<file path="src/rtl/gf2_pkg.sv">
// Shared constants, FSM state type and degree helper for the GF(2) polynomial divider.
package gf2_pkg;

   // Divisor field width and the dividend width of a full product (2*M-1).
   localparam int M  = 3;
   localparam int PW = 2 * M - 1;

   typedef enum logic [1:0] {
      IDLE = 2'd0,
      CALC = 2'd1,
      DONE = 2'd2
   } state_t;

   // Degree of a nonzero divisor polynomial; a zero divisor reports 0 and is
   // screened out before this value is ever used.
   function automatic logic [1:0] deg_of(input logic [M-1:0] p);
      if (p[2])
         return 2'd2;
      else if (p[1])
         return 2'd1;
      else
         return 2'd0;
   endfunction

endpackage

</file>
<file path="src/rtl/gf2_poly_div.sv">
// Sequential GF(2) polynomial divider: 5-bit dividend by 3-bit divisor.
//
// Handshake: Start is a request that is only looked at while IDLE; D and B are
// captured on that same edge. There is no backpressure. Completion is a single
// cycle Done pulse, and Q/R/Err are valid from that cycle and hold until the
// next Done. Start raised while CALC or DONE is dropped, not queued.
//
// Each CALC cycle examines one dividend bit, from x^4 down to x^0, so the
// operation always takes five CALC cycles whatever the divisor degree.
module gf2_poly_div
   import gf2_pkg::*;
(
   input  logic          Clk,
   input  logic          Rst,
   input  logic          Start,
   input  logic [PW-1:0] D,
   input  logic [M-1:0]  B,
   output logic [PW-1:0] Q,
   output logic [M-2:0]  R,
   output logic          Busy,
   output logic          Done,
   output logic          Err,
   output state_t        fsm_state
);

   state_t        state;
   state_t        state_next;
   logic [PW-1:0] w;          // working remainder
   logic [PW-1:0] qw;         // working quotient
   logic [M-1:0]  bw;         // latched divisor
   logic [1:0]    dbw;        // latched divisor degree
   logic [2:0]    cnt;        // bit position examined this CALC cycle
   logic [2:0]    shift;
   logic [PW-1:0] w_step;
   logic [PW-1:0] qw_step;

   assign fsm_state = state;

   // State register.
   always_ff @(posedge Clk or posedge Rst) begin
      if (Rst)
         state <= IDLE;
      else
         state <= state_next;
   end

   // Next-state decode and the Busy/Done status outputs.
   always_comb begin
      state_next = state;
      Busy       = 1'b0;
      Done       = 1'b0;
      case (state)
         IDLE: begin
            if (Start)
               state_next = (B == '0) ? DONE : CALC;
         end
         CALC: begin
            Busy = 1'b1;
            if (cnt == 3'd0)
               state_next = DONE;
         end
         DONE: begin
            Done       = 1'b1;
            state_next = IDLE;
         end
         default: state_next = IDLE;
      endcase
   end

   // One long-division step: cancel bit cnt with the divisor aligned under it.
   always_comb begin
      shift   = cnt - {1'b0, dbw};
      w_step  = w;
      qw_step = qw;
      if ((cnt >= {1'b0, dbw}) && w[cnt]) begin
         w_step  = w ^ (PW'(bw) << shift);
         qw_step = qw | (PW'(1) << shift);
      end
   end

   // Working registers and the held result outputs.
   always_ff @(posedge Clk or posedge Rst) begin
      if (Rst) begin
         w   <= '0;
         qw  <= '0;
         bw  <= '0;
         dbw <= '0;
         cnt <= '0;
         Q   <= '0;
         R   <= '0;
         Err <= 1'b0;
      end else begin
         case (state)
            IDLE: begin
               if (Start) begin
                  if (B != '0) begin
                     w   <= D;
                     bw  <= B;
                     dbw <= deg_of(B);
                     qw  <= '0;
                     cnt <= 3'(PW - 1);
                  end else begin
                     Q   <= '0;
                     R   <= '0;
                     Err <= 1'b1;
                  end
               end
            end
            CALC: begin
               w  <= w_step;
               qw <= qw_step;
               if (cnt == 3'd0) begin
                  Q   <= qw_step;
                  R   <= w_step[M-2:0];
                  Err <= 1'b0;
               end else begin
                  cnt <= cnt - 3'd1;
               end
            end
            default: ;
         endcase
      end
   end

endmodule

</file>
<file path="config.mk">
export PLATFORM = asap7
export DESIGN_NAME = gf2_poly_div
export DESIGN_NICKNAME = d
export VERILOG_FILES = /design/src/rtl/gf2_pkg.sv /design/src/rtl/gf2_poly_div.sv
export SDC_FILE = /design/constraint.sdc
export NUM_CORES = 1
export LEC_CHECK = 0
export BUFFER_PORTS_ARGS = -buffer_cell BUFx2_ASAP7_75t_R
export CELL_PAD_IN_SITES_DETAIL_PLACEMENT = 1
export CELL_PAD_IN_SITES_GLOBAL_PLACEMENT = 2
export CORE_ASPECT_RATIO = 0.75
export CORE_MARGIN = 1
export CORE_UTILIZATION = 35
export CORNER = BC
export CTS_BUF_LIST = BUFx16f_ASAP7_75t_R
export DETAILED_ROUTE_END_ITERATION = 8
export PLACE_DENSITY_LB_ADDON = 0.1
export SLEW_MARGIN = 5
export SYNTH_ARGS = -nofsm -noshare
export SYNTH_HDL_FRONTEND = slang
export SYNTH_SLANG_ARGS = --single-unit
</file>
<file path="constraint.sdc">
# times in ps, capacitances in fF
create_clock -name Clk -period 250 [get_ports Clk]
set_input_delay 50 -clock Clk [delete_from_list [all_inputs] [get_ports Clk]]
set_output_delay 50 -clock Clk [all_outputs]
set_load 1 [all_outputs]
</file>
==> results.cfg, run 1 <==
[yosys]
synthesis.area_um2 = 24.04
yosys.area.top_type_share = 0.4257
synth_ff_type = DFFASRHQNx1
yosys_warnings = 1
yosysSeqAreaShare = 0.4257
yosys.area_share.xor_xnor = 0.04669
syn_inst = 168
yosys-top-cells-area = DFFASRHQNx1 (43%), NAND2x1 (5.1%), INVx1 (4.5%)
yosysTopAreaCell = DFFASRHQNx1
synth_cell_type_count = 35
synth-compound-area-share = 0.2523
async_reset_ff_frac = 1.000
ys_ff_latch = 27
yosys.area_share.simple = 0.1983
synth_comb_area_leader = compound AO/OA/AOI/OAI gates
synthAdderAreaFrac = 0.008490
syn_avg_cell_area_um2 = 0.1431

[power_and_ir_drop]
ir_drop_mv = 9.699
power_density_nw_per_um2 = 42770
leakage_nw = 14.13

[clock_tree]
cts_setup_buffers = 0
cts_root_buffer = BUFx16f
cts_buffer_depth = 2
cts_resized = 0
tritoncts = built
clkSinkCount = 27
clk_pin_slew_ps = 10
htree_levels = 1
numCtsBuffers = 3
clock_latency_ps = 30
cts_hold_buf = 0

[sta]
setup_viol_count_final = 0
fmax_mhz = 4263
worst_pin_slew_ps = 171.2
slew_headroom = 0.4650
slew_violations = 0
fin_crit_ps = 234.6
hold_viol = 0
rsz0062_at_grt = false
fin_skew_ps = 1.841
period_share = 0.9383
finalSetupTns_ps = 0

[place]
dp_cells = 267
io_buffers = 22
place_area_um2 = 28.20
post-dp-hpwl_um = 410.5
place_congestion = 0.5808

[cells_and_area]
nFillCells = 433
final_cell_mix = DFFASRHQNx1 (27), TIEHIx1 (27), INVx1 (25), BUFx2 (22), NAND2x1 (14)
finalNetCount = 233
finalNonFillerCells = 272
antenna_cells = 0
postLayoutCellArea_um2 = 29.31
area_growth_pct = 21.89
drive_gt1_frac = 0.3000

[outcome]
outcome = finished, final reports clean

[routing]
remaining_drc_errors = 0
wirelength_um = 532
dr_wl_m4_um = 29
vias = 1767
drtPass1Iterations = 3
dr_wl_m3_um = 255
highest_layer = M5
viasPerCell = 6.496
wl_per_cell_um = 1.956
m2Wirelength_um = 237
drt_iter0_markers = 21
ant_nets = 0

[critical_path]
critPathCaptureType = flip-flop
arrival_ps = 260
cp_max_fo = 12
path_class = reg -> reg
crit_required_ps = 276
critPathLaunchType = flip-flop

[die]
io_pins = 23
initial_utilization = 0.3604
rows = 26
dieHeight_um = 9.178
die_area_um2 = 106.2
core_um2 = 66.72
die_w_um = 11.57

[global_routing]
overflow = 0
grt_max_degree = 28
grt_pass1_vias = 1707
track_usage = 0.06297
grt_pass1_wl_um = 862

[flow_run]
drv_cap = 0

[worst_hold_path]
hold_class = in -> reg
-- flip-flops by register name, indices dropped and copies added, names as in the netlist --
register   count
Err            1
Q              5
R              2
bw             3
cnt            3
dbw            1
fsm_state      2
qw             5
w              5
-- layout make-up --
class	count	area (µm²)	area share
multi-input combinational	109	12.16	0.4149
sequential	27	10.24	0.3493
timing repair buffer	27	2.041	0.06965
tap	52	1.516	0.05174
tie	27	1.181	0.04030
inverter	26	1.152	0.03930
clock buffer	3	0.9623	0.03284
clock inverter	1	0.05832	0.001990
-- power by group --
group          switching (mW)  internal [mW]  leakage (nW)  total (mW)
logic                   0.417          0.341          10.2       0.758
clock network          0.0620          0.111          1.01       0.173
registers              0.0692          0.253          2.93       0.322
-- synth_stat cells (all sizes together) (2+ instances only) --
library cell	instances
OR5	2
AND2	11
INV	26
AO32	5
BUF	5
OR2	2
AO33	2
AOI211	3
DFFASRHQN	27
NOR2	4
AND3	8
OR4	2
AO21	14
OA21	5
XOR2	2
NAND2	14
OAI21	7
OR3	6
XNOR2	5
OAI22	6
AOI21	4
-- kinds of logic (layout without fill, tap and decap cells) --
| family | Yosys count | count (layout) |
|---|---|---|
| and+or+nand+nor | 51 | 51 |
| buffers and inverters | 31 | 57 |
| adders and majority gates | 1 | 1 |
| AOI/OAI and AO/OA | 50 | 50 |
| DFF | 27 | 27 |
| xor gates and xnor gates | 7 | 7 |
| other | 1 | 27 |
-- path summary, 6_finish.rpt --
| check | startpoint | to | slack, ps | cells past startpoint |
|---|---|---|---|---|
| max in group asynchronous | Rst | qw[1] | 160 | 2 |
| min in group asynchronous | Rst | R[1] | 64 | 2 |
| setup / recovery | cnt[0] | w[4] | 15 | 7 |
| setup reg to reg | cnt[0] | w[4] | 15 | 7 |
| hold / removal | B[0] | bw[0] | 36 | 2 |
| hold reg to reg | Q[4] | Q[4] | 39 | 1 |
-- metrics by stage --
stage          worst slack [ps]  hold WS [ps]    util  power [mW]
5_1_grt                   9.334         36.29  0.4392       1.295
2_1_floorplan             4.269         36.88       -      0.9553
6_report                  15.41         35.75  0.4392       1.253
3_5_place_dp              5.454         39.26  0.4226       1.069
3_3_place_gp              9.331         38.06  0.4226       1.064
4_1_cts                   3.111         35.41  0.4379       1.245
-- routing by layer --
metal,vias up,GRT usage
M1,654,-
M2,1037,0.1513
M3,65,0.1220
M4,11,0.01958
M5,0,0.01285
M6,0,0
M7,-,0
-- critical path: stages, from the launching register on --
cell	delay [ps]
DFFASRHQNx1	45
BUFx3	27
AND2x2	24
AND3x1	17
AO221x2	33
AO21x2	29
AO33x2	33
AO21x2	18
Power figures use the tool's default switching activity.
==> run 2, diff against run 1 <==
==> constraint.sdc (replaced) <==
# times in ps, capacitances in fF
create_clock -name Clk -period 250 [get_ports Clk]
set_input_delay 37.5 -clock Clk [delete_from_list [all_inputs] [get_ports Clk]]
set_output_delay 37.5 -clock Clk [all_outputs]
set_load 1 [all_outputs]
==> results.cfg, run 2 (synthesis results as in run 1) <==
[outcome]
outcome = finished, final reports clean

[place]
post-dp-hpwl_um = 411.5
place_congestion = 0.5693
place_area_um2 = 28.20
dp_cells = 267
io_buffers = 22

[cells_and_area]
area_growth_pct = 21.83
seq_area_um2 = 10.24
reg_top3 = Q (5), qw (5), w (5)
final_cell_mix = DFFASRHQNx1 (27), TIEHIx1 (27), INVx1 (26), BUFx2 (22), NAND2x1 (14)
nFillCells = 432
drive_gt1_frac = 0.2955
antenna_cells = 0
finalNonFillerCells = 272
postLayoutCellArea_um2 = 29.29
finalNetCount = 233
multiInputGateArea_um2 = 12.16

[global_routing]
overflow = 0
grt_pass1_vias = 1663
grt_pass1_wl_um = 873
grt_max_degree = 28
track_usage = 0.06384

[routing]
viasPerCell = 6.511
m2Wirelength_um = 248
ant_nets = 0
drt_iter0_markers = 29
remaining_drc_errors = 0
drtPass1Iterations = 3
wl_per_cell_um = 1.967
dr_wl_m3_um = 247
wirelength_um = 535
vias = 1771
dr_wl_m4_um = 30

[clock_tree]
cts_root_buffer = BUFx16f
clock_latency_ps = 30
numCtsBuffers = 3
clk_pin_slew_ps = 10
cts_resized = 0
tritoncts = built
htree_levels = 1
clkSinkCount = 27
cts_buffer_depth = 2

[die]
rows = 26
initial_utilization = 0.3604
core_um2 = 66.72
die_area_um2 = 106.2
die_w_um = 11.57
io_pins = 23
dieHeight_um = 9.178

[flow_run]
drv_cap = 0

[sta]
rsz0062_at_grt = false
holdWs_ps = 24.32
fmax_mhz = 4245
fin_skew_ps = 1.562
slew_headroom = 0.4461
finalSetupTns_ps = 0
worst_pin_slew_ps = 177.2
setup_viol_count_final = 0
slew_violations = 0
fin_crit_ps = 235.6
period_share = 0.9423
hold_viol = 0

[critical_path]
arrival_ps = 261
max_stage_delay_ps = 44
critPathLaunchType = flip-flop
crit_family = compound AO/OA/AOI/OAI gates
critPathCaptureType = flip-flop
path_class = reg -> reg
path_buf_inv = 1
crit_path_frequent_cell = AO21x2
cp_max_fo = 12
path_cells = BUFx3 > AND2x2 > AND3x1 > AO221x2 > AO21x2 > AO33x2 > AO21x2
cp_slowest_cell = DFFASRHQNx1
crit_required_ps = 276

[worst_hold_path]
hold_class = in -> reg

[power_and_ir_drop]
ir_drop_mv = 9.171
power_density_nw_per_um2 = 42700
leakage_nw = 14.12
==> run 2: cell types whose count changed in the layout (fill, tap and decap cells not counted) <==
| cell | delta |
|---|---|
| INVx1 | +1 |
| INVx2 | -1 |
==> run 2: stage by stage <==
stage / worst slack [ps] / power, mW / utilization
floorplan: 4.269 / 0.9553 / -
global placement: 8.825 / 1.064 / 0.4226
detailed placement: 4.521 / 1.069 / 0.4226
CTS: 2.633 / 1.245 / 0.4377
global route: 9.965 / 1.298 / 0.4390
finish: 14.43 / 1.251 / 0.4390
==> run 2: area by class of cell <==
| class | count | area share |
|---|---|---|
| Clock buffer | 3 | 0.03285 |
| Clock inverter | 1 | 0.001493 |
| Inverter | 26 | 0.03932 |
| Multi-Input combinational cell | 109 | 0.4151 |
| Sequential cell | 27 | 0.3494 |
| Tap cell | 52 | 0.05177 |
| Tie cell | 27 | 0.04032 |
| Timing Repair Buffer | 27 | 0.06969 |
==> run 2: timing repair <==
action | in CTS | in global routing
hold buffers | 0 | 0
setup endpoints to repair | 0 | 3
setup buffers | 0 | 1
==> run 2: worst paths after layout <==
path                       startpoint  endpoint  cells after the start  slack [ps]
setup / recovery               cnt[0]      w[3]                      7          14
hold / removal                   B[0]     bw[0]                      2          24
setup reg to reg               cnt[0]      w[3]                      7          14
hold reg to reg                  Q[4]      Q[4]                      1          39
max in group asynchronous         Rst     qw[1]                      2         171
min in group asynchronous         Rst      w[0]                      2          53
==> run 2: power by group <==
group | internal (mW) | switching (mW) | total (mW)
combinational | 0.341 | 0.417 | 0.758
sequential | 0.253 | 0.0686 | 0.322
clock | 0.111 | 0.0605 | 0.171
total | 0.705 | 0.546 | 1.25
==> run 2: layer usage <==
| metal | vias up | track usage | share of wire |
|---|---|---|---|
| M1 | 654 | - | - |
| M6 | 0 | 0 | 0 |
| M7 | - | 0 | 0 |
| M2 | 1020 | 0.1621 | 0.46 |
| M5 | 0 | 0.01207 | 0.017 |
| M4 | 13 | 0.01770 | 0.056 |
| M3 | 84 | 0.1188 | 0.46 |
==> run 3, diff against run 2 <==
--- a/config.mk
+++ b/config.mk
@@ -10,7 +10,7 @@
 export CELL_PAD_IN_SITES_GLOBAL_PLACEMENT = 2
 export CORE_ASPECT_RATIO = 0.75
 export CORE_MARGIN = 1
-export CORE_UTILIZATION = 35
+export CORE_UTILIZATION = 39
 export CORNER = BC
 export CTS_BUF_LIST = BUFx16f_ASAP7_75t_R
 export DETAILED_ROUTE_END_ITERATION = 8
==> constraint.sdc (replaced) <==
# times in ps, capacitances in fF
create_clock -name Clk -period 230 [get_ports Clk]
set_input_delay 34.5 -clock Clk [delete_from_list [all_inputs] [get_ports Clk]]
set_output_delay 34.5 -clock Clk [all_outputs]
set_load 1 [all_outputs]
==> results.cfg, run 3 (synthesis results as in run 1) <==
[sta]
fin_skew_ps = 2.097
rsz0062_at_grt = false
hold_viol = 0
worst_pin_slew_ps = 176.5
slew_headroom = 0.4483
period_share = 0.9671
fmax_mhz = 4496
holdWs_ps = 20.25
fin_crit_ps = 222.4
setup_viol_count_final = 0
slew_violations = 0

[clock_tree]
cts_buffer_depth = 2
numCtsBuffers = 3
clk_pin_slew_ps = 10
clkSinkCount = 27
htree_levels = 1
cts_root_buffer = BUFx16f
tritoncts = built
clock_latency_ps = 30

[routing]
drtPass1Iterations = 2
drt_iter0_markers = 48
ant_nets = 0
viasPerCell = 6.374
vias = 1740
remaining_drc_errors = 0
wl_per_cell_um = 1.872
wirelength_um = 511

[cells_and_area]
drive_gt1_frac = 0.3156
final_cell_mix = DFFASRHQNx1 (27), TIEHIx1 (27), INVx1 (26), BUFx2 (22), NAND2x1 (13)
area_growth_pct = 23.53
antenna_cells = 0
final_util = 0.5082
reg_top3 = Q (5), qw (5), w (5)
finalNetCount = 238

[critical_path]
critPathLaunchType = flip-flop
crit_required_ps = 247
arrival_ps = 239
path_class = reg -> reg
cp_max_fo = 12
path_cells = BUFx4f > AND2x2 > AND3x1 > AO221x2 > AO21x2 > BUFx3 > OAI21x1 > AO22x1
reg2reg_slack_ps = 8
cp_slowest_cell = DFFASRHQNx1
critPathCaptureType = flip-flop
max_stage_delay_ps = 44

[place]
io_buffers = 22
place_congestion = 0.5613
post-dp-hpwl_um = 407

[power_and_ir_drop]
pwr-share-clk = 0.133
ir_drop_mv = 10.11
p_comb_frac = 0.617
leakage_nw = 14.60
power_mw = 1.384
swShare = 0.4295
internal-power_mw = 0.7895
power_frac_seq = 0.250
power_density_nw_per_um2 = 46600
p_sw_mw = 0.5944

[die]
initial_utilization = 0.4114
die_w_um = 11.07
dieHeight_um = 8.800
io_pins = 23
core_um2 = 58.44
rows = 24
die_area_um2 = 97.38

[global_routing]
grt_pass1_wl_um = 816
grt_max_degree = 28
grt_pass1_vias = 1702
track_usage = 0.06599
overflow = 0

[outcome]
outcome = finished, final reports clean

[flow_run]
drv_cap = 0

[worst_hold_path]
hold_class = in -> reg
==> run 3: area by class of cell <==
cell class / count / area, µm²
timing repair buffer: 32 / 2.508
inverter: 26 / 1.152
tap: 48 / 1.400
sequential: 27 / 10.24
fill: 400 / 28.74
clock buffer: 3 / 0.9623
tie: 27 / 1.181
multi-input combinational: 109 / 12.22
clock inverter: 1 / 0.04374
==> run 3: per-layer routing <==
metal / routed length [µm] / share of wire / up-vias / global-route usage
M5: 5 / 0.0098 / 0 / 0.01181
M1: - / - / 664 / -
M3: 243 / 0.48 / 75 / 0.1278
M4: 45 / 0.088 / 7 / 0.02615
M6: 0 / 0 / 0 / 0
M2: 217 / 0.42 / 994 / 0.1553
M7: 0 / 0 / - / 0
==> run 3: worst paths after layout <==
check	from	end	depth (start not counted)
max	cnt[0]	w[2]	8
min	B[0]	bw[0]	2
max reg2reg	cnt[0]	w[2]	8
min reg2reg	Q[4]	Q[4]	1
max in group asynchronous	Rst	qw[1]	2
min in group asynchronous	Rst	R[1]	2
==> run 3: through the flow <==
stage	instances	setup slack, ps	area [µm²]	setup TNS, ps
2_1_floorplan	194	-13.32	25.24	-32.96
3_3_place_gp	267	-3.665	28.49	-6.344
3_5_place_dp	267	-7.620	28.49	-15.39
4_1_cts	273	7.950	29.70	0
5_1_grt	273	0.3911	29.70	0
6_report	273	7.570	29.70	0
==> run 3: power groups by stage <==
| stage | sequential (mW) | combinational (mW) | clock [mW] |
|---|---|---|---|
| 3_3_place_gp | 0.349 | 0.828 | 0 |
| 5_1_grt | 0.351 | 0.890 | 0.190 |
| 6_report | 0.346 | 0.854 | 0.184 |
| 3_5_place_dp | 0.352 | 0.835 | 0 |
| 2_1_floorplan | 0.342 | 0.700 | 0 |
| 4_1_cts | 0.347 | 0.856 | 0.186 |
==> run 3: what timing repair did <==
action,4_1_cts,5_1_grt
resized for setup,1,0
hold buffers,0,0
setup buffers,2,0
endpoints found under the setup margin,5,0
==> run 3: worst max-delay path, delay by kind of cell, from the launching register on <==
family	cells	cell delay, ps
AOI/OAI and AO/OA	4	81
buffers and inverters	2	42
DFF	1	44
and+or+nand+nor	2	39
